==> src/rtl/arbitro_memoria_datos_pkg.sv <==
// Shared types and constants for the two-port data-memory arbiter.
// The optional ARB_RR_EN macro switches arbitration to round-robin.
package arbitro_pkg;

  typedef enum logic [2:0] {
    IDLE   = 3'd0,
    SETUP  = 3'd1,
    STROBE = 3'd2,
    HOLD   = 3'd3,
    DONE   = 3'd4
  } estado_t;

  localparam logic PUERTO_CPU = 1'b0;
  localparam logic PUERTO_IO  = 1'b1;

  localparam int ADDR_W_DEF = 7;
  localparam int DATA_W_DEF = 8;

endpackage

==> src/rtl/arbitro_memoria_datos_if.sv <==
// Requester and memory-side bus of the data-memory arbiter.
// Handshake: reqN is held until the port sees gntN; doneN pulses one cycle when the access completes.
interface arbitro_memoria_datos_if #(
  parameter int ADDR_W = 7,
  parameter int DATA_W = 8
);
  logic              req0, req1;
  logic              we0, we1;
  logic [ADDR_W-1:0] addr0, addr1;
  logic [DATA_W-1:0] wdata0, wdata1;
  logic              gnt0, gnt1;
  logic              done0, done1;
  logic [DATA_W-1:0] rdata;
  logic              mem_activa;
  logic              mem_guardar;
  logic [ADDR_W-1:0] mem_dir;
  logic [DATA_W-1:0] mem_din;
  logic [DATA_W-1:0] mem_dout;
  logic [2:0]        estado;

  modport slave (
    input  req0, req1, we0, we1, addr0, addr1, wdata0, wdata1, mem_dout,
    output gnt0, gnt1, done0, done1, rdata,
    output mem_activa, mem_guardar, mem_dir, mem_din, estado
  );

  modport master (
    output req0, req1, we0, we1, addr0, addr1, wdata0, wdata1, mem_dout,
    input  gnt0, gnt1, done0, done1, rdata,
    input  mem_activa, mem_guardar, mem_dir, mem_din, estado
  );
endinterface

==> src/rtl/arbitro_memoria_datos_selector.sv <==
// Combinational winner pick between the two requesters.
// ARB_RR_EN defined: contention goes to the port that did not win last; otherwise port 0 always wins.
module arbitro_selector
  import arbitro_pkg::*;
(
  input  logic req0,
  input  logic req1,
`ifdef ARB_RR_EN
  input  logic last_owner,
`endif
  output logic valid,
  output logic winner
);

  always_comb begin
    valid  = req0 | req1;
    winner = PUERTO_CPU;
    if (req0 && req1) begin
`ifdef ARB_RR_EN
      winner = ~last_owner;
`else
      winner = PUERTO_CPU;
`endif
    end else if (req1) begin
      winner = PUERTO_IO;
    end
  end

endmodule

==> src/rtl/arbitro_memoria_datos.sv <==
// Two-port arbiter and access sequencer for the 128 x 8 data memory; builds a registered
// single-cycle guardar strobe. Define ARB_RR_EN for round-robin, otherwise fixed priority.
module arbitro_memoria_datos
  import arbitro_pkg::*;
#(
  parameter int ADDR_W = ADDR_W_DEF,
  parameter int DATA_W = DATA_W_DEF
) (
  input  logic                    clk,
  input  logic                    reset,
  arbitro_memoria_datos_if.slave  bus
);

  localparam logic [2:0] S_IDLE   = IDLE;
  localparam logic [2:0] S_SETUP  = SETUP;
  localparam logic [2:0] S_STROBE = STROBE;
  localparam logic [2:0] S_HOLD   = HOLD;
  localparam logic [2:0] S_DONE   = DONE;

  logic [2:0]        state_q, state_d;
  logic              owner_q, owner_d;
  logic              we_q, we_d;
  logic [ADDR_W-1:0] addr_q, addr_d;
  logic [DATA_W-1:0] wdata_q, wdata_d;
  logic [DATA_W-1:0] rdata_q, rdata_d;
  logic              gnt0_q, gnt0_d, gnt1_q, gnt1_d;
  logic              done0_q, done0_d, done1_q, done1_d;
  logic              activa_q, activa_d;
  logic              guardar_q, guardar_d;
  logic              sel_valid, sel_winner;
  logic              busy;

`ifdef ARB_RR_EN
  logic last_owner_q, last_owner_d;
`endif

  arbitro_selector u_selector (
    .req0       (bus.req0),
    .req1       (bus.req1),
`ifdef ARB_RR_EN
    .last_owner (last_owner_q),
`endif
    .valid      (sel_valid),
    .winner     (sel_winner)
  );

  always_comb begin
    state_d = state_q;
    owner_d = owner_q;
    we_d    = we_q;
    addr_d  = addr_q;
    wdata_d = wdata_q;
    rdata_d = rdata_q;
`ifdef ARB_RR_EN
    last_owner_d = last_owner_q;
`endif
    case (state_q)
      S_IDLE: begin
        if (sel_valid) begin
          owner_d = sel_winner;
          we_d    = sel_winner ? bus.we1    : bus.we0;
          addr_d  = sel_winner ? bus.addr1  : bus.addr0;
          wdata_d = sel_winner ? bus.wdata1 : bus.wdata0;
`ifdef ARB_RR_EN
          last_owner_d = sel_winner;
`endif
          state_d = S_SETUP;
        end
      end
      S_SETUP: begin
        if (we_q) begin
          state_d = S_STROBE;
        end else begin
          rdata_d = bus.mem_dout;
          state_d = S_DONE;
        end
      end
      S_STROBE: state_d = S_HOLD;
      S_HOLD:   state_d = S_DONE;
      S_DONE:   state_d = S_IDLE;
      default:  state_d = S_IDLE;
    endcase

    // Outputs are registered from the next state so every pin comes straight off a flop.
    busy      = (state_d != S_IDLE);
    gnt0_d    = busy && (owner_d == PUERTO_CPU);
    gnt1_d    = busy && (owner_d == PUERTO_IO);
    done0_d   = (state_d == S_DONE) && (owner_d == PUERTO_CPU);
    done1_d   = (state_d == S_DONE) && (owner_d == PUERTO_IO);
    activa_d  = (state_d == S_SETUP) || (state_d == S_STROBE) || (state_d == S_HOLD);
    guardar_d = (state_d == S_STROBE);
  end

  always_ff @(posedge clk or posedge reset) begin
    if (reset) begin
      state_q   <= S_IDLE;
      owner_q   <= PUERTO_CPU;
      we_q      <= 1'b0;
      addr_q    <= '0;
      wdata_q   <= '0;
      rdata_q   <= '0;
      gnt0_q    <= 1'b0;
      gnt1_q    <= 1'b0;
      done0_q   <= 1'b0;
      done1_q   <= 1'b0;
      activa_q  <= 1'b0;
      guardar_q <= 1'b0;
    end else begin
      state_q   <= state_d;
      owner_q   <= owner_d;
      we_q      <= we_d;
      addr_q    <= addr_d;
      wdata_q   <= wdata_d;
      rdata_q   <= rdata_d;
      gnt0_q    <= gnt0_d;
      gnt1_q    <= gnt1_d;
      done0_q   <= done0_d;
      done1_q   <= done1_d;
      activa_q  <= activa_d;
      guardar_q <= guardar_d;
    end
  end

`ifdef ARB_RR_EN
  // Resets to port 1 so that port 0 wins the first contention.
  always_ff @(posedge clk or posedge reset) begin
    if (reset) last_owner_q <= PUERTO_IO;
    else       last_owner_q <= last_owner_d;
  end
`endif

  assign bus.gnt0        = gnt0_q;
  assign bus.gnt1        = gnt1_q;
  assign bus.done0       = done0_q;
  assign bus.done1       = done1_q;
  assign bus.rdata       = rdata_q;
  assign bus.mem_activa  = activa_q;
  assign bus.mem_guardar = guardar_q;
  assign bus.mem_dir     = addr_q;
  assign bus.mem_din     = wdata_q;
  assign bus.estado      = state_q;

endmodule
==> src/flat_wrapper.sv <==
// flat-port wrapper written by rule: the top's interface ports become plain ports
module arbitro_memoria_datos_flat import arbitro_pkg::*;
#(
  parameter int ADDR_W = ADDR_W_DEF,
  parameter int DATA_W = DATA_W_DEF
)
  (clk, reset, bus_req0, bus_req1, bus_we0, bus_we1, bus_addr0, bus_addr1, bus_wdata0, bus_wdata1, bus_mem_dout, bus_gnt0, bus_gnt1, bus_done0, bus_done1, bus_rdata, bus_mem_activa, bus_mem_guardar, bus_mem_dir, bus_mem_din, bus_estado);
  arbitro_memoria_datos_if #(.ADDR_W(ADDR_W), .DATA_W(DATA_W)) bus_i ();
  input  logic clk;
  input  logic reset;
  input wire logic [$bits(bus_i.req0)-1:0] bus_req0;
  input wire logic [$bits(bus_i.req1)-1:0] bus_req1;
  input wire logic [$bits(bus_i.we0)-1:0] bus_we0;
  input wire logic [$bits(bus_i.we1)-1:0] bus_we1;
  input wire logic [$bits(bus_i.addr0)-1:0] bus_addr0;
  input wire logic [$bits(bus_i.addr1)-1:0] bus_addr1;
  input wire logic [$bits(bus_i.wdata0)-1:0] bus_wdata0;
  input wire logic [$bits(bus_i.wdata1)-1:0] bus_wdata1;
  input wire logic [$bits(bus_i.mem_dout)-1:0] bus_mem_dout;
  output wire logic [$bits(bus_i.gnt0)-1:0] bus_gnt0;
  output wire logic [$bits(bus_i.gnt1)-1:0] bus_gnt1;
  output wire logic [$bits(bus_i.done0)-1:0] bus_done0;
  output wire logic [$bits(bus_i.done1)-1:0] bus_done1;
  output wire logic [$bits(bus_i.rdata)-1:0] bus_rdata;
  output wire logic [$bits(bus_i.mem_activa)-1:0] bus_mem_activa;
  output wire logic [$bits(bus_i.mem_guardar)-1:0] bus_mem_guardar;
  output wire logic [$bits(bus_i.mem_dir)-1:0] bus_mem_dir;
  output wire logic [$bits(bus_i.mem_din)-1:0] bus_mem_din;
  output wire logic [$bits(bus_i.estado)-1:0] bus_estado;
  assign bus_i.req0 = bus_req0;
  assign bus_i.req1 = bus_req1;
  assign bus_i.we0 = bus_we0;
  assign bus_i.we1 = bus_we1;
  assign bus_i.addr0 = bus_addr0;
  assign bus_i.addr1 = bus_addr1;
  assign bus_i.wdata0 = bus_wdata0;
  assign bus_i.wdata1 = bus_wdata1;
  assign bus_i.mem_dout = bus_mem_dout;
  assign bus_gnt0 = bus_i.gnt0;
  assign bus_gnt1 = bus_i.gnt1;
  assign bus_done0 = bus_i.done0;
  assign bus_done1 = bus_i.done1;
  assign bus_rdata = bus_i.rdata;
  assign bus_mem_activa = bus_i.mem_activa;
  assign bus_mem_guardar = bus_i.mem_guardar;
  assign bus_mem_dir = bus_i.mem_dir;
  assign bus_mem_din = bus_i.mem_din;
  assign bus_estado = bus_i.estado;
  arbitro_memoria_datos #(.ADDR_W(ADDR_W), .DATA_W(DATA_W)) u_core (.clk(clk), .reset(reset), .bus(bus_i));
endmodule
==> config.mk <==
export PLATFORM = ihp-sg13g2
export DESIGN_NAME = arbitro_memoria_datos_flat
export DESIGN_NICKNAME = d
export VERILOG_FILES = /design/src/rtl/arbitro_memoria_datos_pkg.sv /design/src/rtl/arbitro_memoria_datos_if.sv /design/src/rtl/arbitro_memoria_datos_selector.sv /design/src/rtl/arbitro_memoria_datos.sv /design/src/flat_wrapper.sv
export SDC_FILE = /design/constraint.sdc
export NUM_CORES = 1
export LEC_CHECK = 0
export ABC_AREA = 1
export BUFFER_PORTS_ARGS = -buffer_cell sg13g2_buf_4
export CAP_MARGIN = 20
export CELL_PAD_IN_SITES_DETAIL_PLACEMENT = 0
export CELL_PAD_IN_SITES_GLOBAL_PLACEMENT = 1
export CORE_MARGIN = 20
export CORE_UTILIZATION = 25
export CTS_CLUSTER_DIAMETER = 30
export CTS_CLUSTER_SIZE = 5
export DETAILED_ROUTE_END_ITERATION = 8
export GPL_ROUTABILITY_DRIVEN = 1
export PLACE_DENSITY = 0.7
export SKIP_LAST_GASP = 1
export SYNTH_ARGS = -nofsm -noshare
export SYNTH_HDL_FRONTEND = slang
export SYNTH_SLANG_ARGS = --single-unit
==> constraint.sdc <==
create_clock -name clk -period 2.3 [get_ports clk]
set_input_delay 0.575 -clock clk [delete_from_list [all_inputs] [get_ports clk]]
set_output_delay 0.575 -clock clk [all_outputs]
set_load 0.05 [all_outputs]
==> impl_results.html <==
<table>
<tr><th>Metric</th><th>Value</th></tr>
<tr><th colspan="2">GRT</th></tr>
<tr><td>Total overflow reported by the global router</td><td>0</td></tr>
<tr><td>Maximum number of pins on one net before global-route repair</td><td>9</td></tr>
<tr><td>Number of antenna violations at the first check in global routing</td><td>0</td></tr>
<tr><td>Number of global-route vias before repair</td><td>1466</td></tr>
<tr><td>Wire length of the first global-routing pass</td><td>9240 um</td></tr>
<tr><td>Total global-route track usage</td><td>4.05%</td></tr>
<tr><th colspan="2">Timing</th></tr>
<tr><td>Final min period</td><td>1.28 ns</td></tr>
<tr><td>Timing-limited maximum frequency</td><td>780 MHz</td></tr>
<tr><td>Final Slew Violations</td><td>0</td></tr>
<tr><td>Clock tree skew after final layout</td><td>0.00318 ns</td></tr>
<tr><td>Final Hold Fails</td><td>0</td></tr>
<tr><td>Setup repair after global routing missed its margin</td><td>false</td></tr>
<tr><td>Final Cycle Share</td><td>55.8%</td></tr>
<tr><td>Setup-violating endpoint count in the final report</td><td>0</td></tr>
<tr><td>Smallest hold slack</td><td>0.293 ns</td></tr>
<tr><td>Accumulated negative setup slack</td><td>0 ns</td></tr>
<tr><td>Number of max-fanout violations in the final report</td><td>0</td></tr>
<tr><td>Rel. slew slack</td><td>91.5%</td></tr>
<tr><td>Tightest Pin Transition</td><td>0.213 ns</td></tr>
<tr><th colspan="2">CTS</th></tr>
<tr><td>Maximum count of clock buffers along a single path</td><td>2</td></tr>
<tr><td>Library cell used as clock root buffer</td><td>sg13g2_buf_4</td></tr>
<tr><td>Post-CTS Repair Setup Buffers</td><td>0</td></tr>
<tr><td>Clock transition at path regs</td><td>0.04 ns</td></tr>
<tr><td>H-tree levels</td><td>3</td></tr>
<tr><td>Clock tree from TritonCTS</td><td>built</td></tr>
<tr><td>Count of instances resized after the clock tree is built</td><td>0</td></tr>
<tr><td>Num Clock Sinks</td><td>34</td></tr>
<tr><td>Clock insertion delay at the later pin of the skew report</td><td>0.22 ns</td></tr>
<tr><td>Clock buffers created by TritonCTS</td><td>9</td></tr>
<tr><td>Hold-fix buffer count after cts</td><td>0</td></tr>
<tr><th colspan="2">Worst setup path</th></tr>
<tr><td>Crit Path Class</td><td>in2reg</td></tr>
<tr><td>Worst EP arrival</td><td>1.38 ns</td></tr>
<tr><td>Critical Path Source Type</td><td>input port</td></tr>
<tr><td>Crit. End Element</td><td>flip-flop</td></tr>
<tr><td>Required time reported for the critical path endpoint</td><td>2.39 ns</td></tr>
<tr><td>CP Max Fanout</td><td>8</td></tr>
<tr><th colspan="2">Hold path</th></tr>
<tr><td>Classification of the worst-slack hold path</td><td>reg2reg</td></tr>
<tr><th colspan="2">Logic synthesis</th></tr>
<tr><td>Per-instance average area after synthesis</td><td>16.1 um^2</td></tr>
<tr><td>Synthesized cell area</td><td>0.00283 mm^2</td></tr>
<tr><td>Cell types with the largest area share after synthesis</td><td>sg13g2_dfrbpq_1 (59%), sg13g2_o21ai_1 (13%), sg13g2_nand2_1 (11%)</td></tr>
<tr><td>Number of unique standard cell types used by synthesis</td><td>16</td></tr>
<tr><td>Cell count after synthesis</td><td>175</td></tr>
<tr><td>Cell type with the highest aggregate area in the netlist</td><td>sg13g2_dfrbpq_1</td></tr>
<tr><td>Warning count from the yosys run</td><td>1</td></tr>
<tr><td>Part of the Yosys area used for sequential elements</td><td>59.0%</td></tr>
<tr><td>Syn nets</td><td>219</td></tr>
<tr><td>Register bit count reported by yosys</td><td>34</td></tr>
<tr><td>Post-synth top area share</td><td>59.0%</td></tr>
<tr><th colspan="2">Detailed routing</th></tr>
<tr><td>Total number of vias</td><td>1348</td></tr>
<tr><td>Detailed-route wire length</td><td>6090 um</td></tr>
<tr><td>Violation count after the first detailed-route iteration</td><td>43</td></tr>
<tr><td>Detail Route Antenna Nets</td><td>0</td></tr>
<tr><td>DR DRC count</td><td>0</td></tr>
<tr><td>Average wire length per cell after detail routing</td><td>22.6 um</td></tr>
<tr><td>Pre-Repair DR Iteration Count</td><td>4</td></tr>
<tr><td>Ratio of routed vias to standard cells</td><td>4.99</td></tr>
<tr><th colspan="2">Pwr</th></tr>
<tr><td>Pwr dens</td><td>667 mW/mm^2</td></tr>
<tr><td>Static leakage</td><td>452 nW</td></tr>
<tr><td>Highest ir drop seen on vdd</td><td>0.00510 V</td></tr>
<tr><th colspan="2">Placed design</th></tr>
<tr><td>Detail Placement HPWL</td><td>5090 um</td></tr>
<tr><td>Weighted congestion reported at the end of routability-driven placement</td><td>0.554</td></tr>
<tr><td>Count of input and output buffers</td><td>75</td></tr>
<tr><th colspan="2">Finish</th></tr>
<tr><td>Final #Nets</td><td>310</td></tr>
<tr><td>Area overhead of the layout relative to synthesis</td><td>42.9%</td></tr>
<tr><td>Share of layout cells above drive strength 1</td><td>34.1%</td></tr>
<tr><td>Number of antenna cells inserted</td><td>0</td></tr>
<tr><th colspan="2">Floorplanning</th></tr>
<tr><td>Ports placed on the boundary</td><td>76</td></tr>
<tr><td>Die Wd</td><td>146 um</td></tr>
<tr><td>Number of tap cells inserted</td><td>0</td></tr>
<tr><td>Floorplan Core Area</td><td>0.0108 mm^2</td></tr>
<tr><td>Initial core utilization</td><td>26.1%</td></tr>
<tr><td>Vert. Die Dim</td><td>146 um</td></tr>
<tr><td>Row count</td><td>27</td></tr>
<tr><td>Die Outline Area</td><td>0.0214 mm^2</td></tr>
<tr><th colspan="2">Status</th></tr>
<tr><td>Result of the run</td><td>complete, no violations</td></tr>
<tr><th colspan="2">Flow run</th></tr>
<tr><td>Max_cap viols</td><td>0</td></tr>
</table>
[final cells by class]
cell class	count	area, um^2
clock buffers	9	131
clock inverters	6	32.7
fillers	707	6790
inverters	32	176
multi-input cells	100	838
flip-flops and latches	34	1670
repair buffers	89	1190
[cell families (layout without fill, tap and decap cells)]
group / after synthesis / after routing / synth area share (%)
simple gates: 55 / 55 / 15.2
compound gates: 45 / 45 / 14.5
buf+inv: 41 / 136 / 11.4
flops: 34 / 34 / 59.0
[per-layer routing]
metal	track usage [%]	vias up	wire length, um
Metal1	-	759	-
Metal2	8.56	583	2770
Metal3	7.68	6	3290
Metal4	0	0	37
Metal5	0	-	0
[power breakdown]
group	switching (mW)	total (mW)	internal, mW
logic	0.712	1.11	0.399
registers	0.0937	1.29	1.20
clock network	0.140	0.292	0.151
[cell usage after synthesis (all sizes together)]
cell    number
nand3        3
buf          9
o21ai       42
nand4        1
nor2         5
nand2       44
nand2b       1
dfrbpq      34
inv         32
nor2b        1
a21oi        3
[cells in the final DEF (no fill, tap or decap)]
cell type,instances
sg13g2_buf_4,84
sg13g2_o21ai_1,42
sg13g2_nand2_1,41
sg13g2_inv_1,37
sg13g2_dfrbpq_1,34
sg13g2_buf_1,12
sg13g2_nor2_1,4
sg13g2_nand3_1,3
sg13g2_nand2_2,3
sg13g2_a21oi_1,3
sg13g2_buf_2,2
sg13g2_nor2_2,1
sg13g2_inv_2,1
sg13g2_nor2b_2,1
sg13g2_nand4_1,1
sg13g2_nand2b_1,1
[metrics by stage]
stage	instance area (um^2)	cells	worst slack, ns	power (mW)	util [%]
floorplan	2830	175	0.928	2.04	-
global placement	3870	255	0.793	2.42	35.8
detailed placement	3870	255	0.764	2.43	35.8
CTS	4040	270	1.01	2.73	37.3
global route	4040	270	0.918	2.84	37.3
finish	4040	270	1.02	2.69	37.3
[flip-flops by register name (all words and copies together) (netlist names)]
signal and cells:
u_core.bus.done0 1, u_core.bus.done1 1, u_core.bus.estado 3, u_core.bus.gnt0 1, u_core.bus.gnt1 1, u_core.bus.mem_activa 1, u_core.bus.mem_din 8, u_core.bus.mem_dir 7
u_core.bus.mem_guardar 1, u_core.bus.rdata 8, u_core.owner_q 1, u_core.we_q 1
[critical path, cell delays in order]
cell and delay [ns]:
sg13g2_buf_4 0.07, sg13g2_inv_1 0.05, sg13g2_nand2_1 0.04, sg13g2_nand3_1 0.18, sg13g2_buf_1 0.19, sg13g2_buf_1 0.16, sg13g2_o21ai_1 0.11
[worst paths after layout]
path                                       start               endpoint  slack [ns]  depth (start not counted)
hold reg to reg            u_core.bus.mem_dir[0]  u_core.bus.mem_dir[0]        0.29                          2
min in group asynchronous                  reset    u_core.bus.rdata[1]        0.72                          2
setup reg to reg            u_core.bus.estado[0]    u_core.bus.rdata[0]        1.21                          5
setup / recovery                        bus_req0  u_core.bus.mem_dir[6]        1.02                          7
hold / removal             u_core.bus.mem_dir[0]  u_core.bus.mem_dir[0]        0.29                          2
max in group asynchronous                  reset  u_core.bus.mem_activa        1.20                          4
Power figures use the tool's default switching activity.
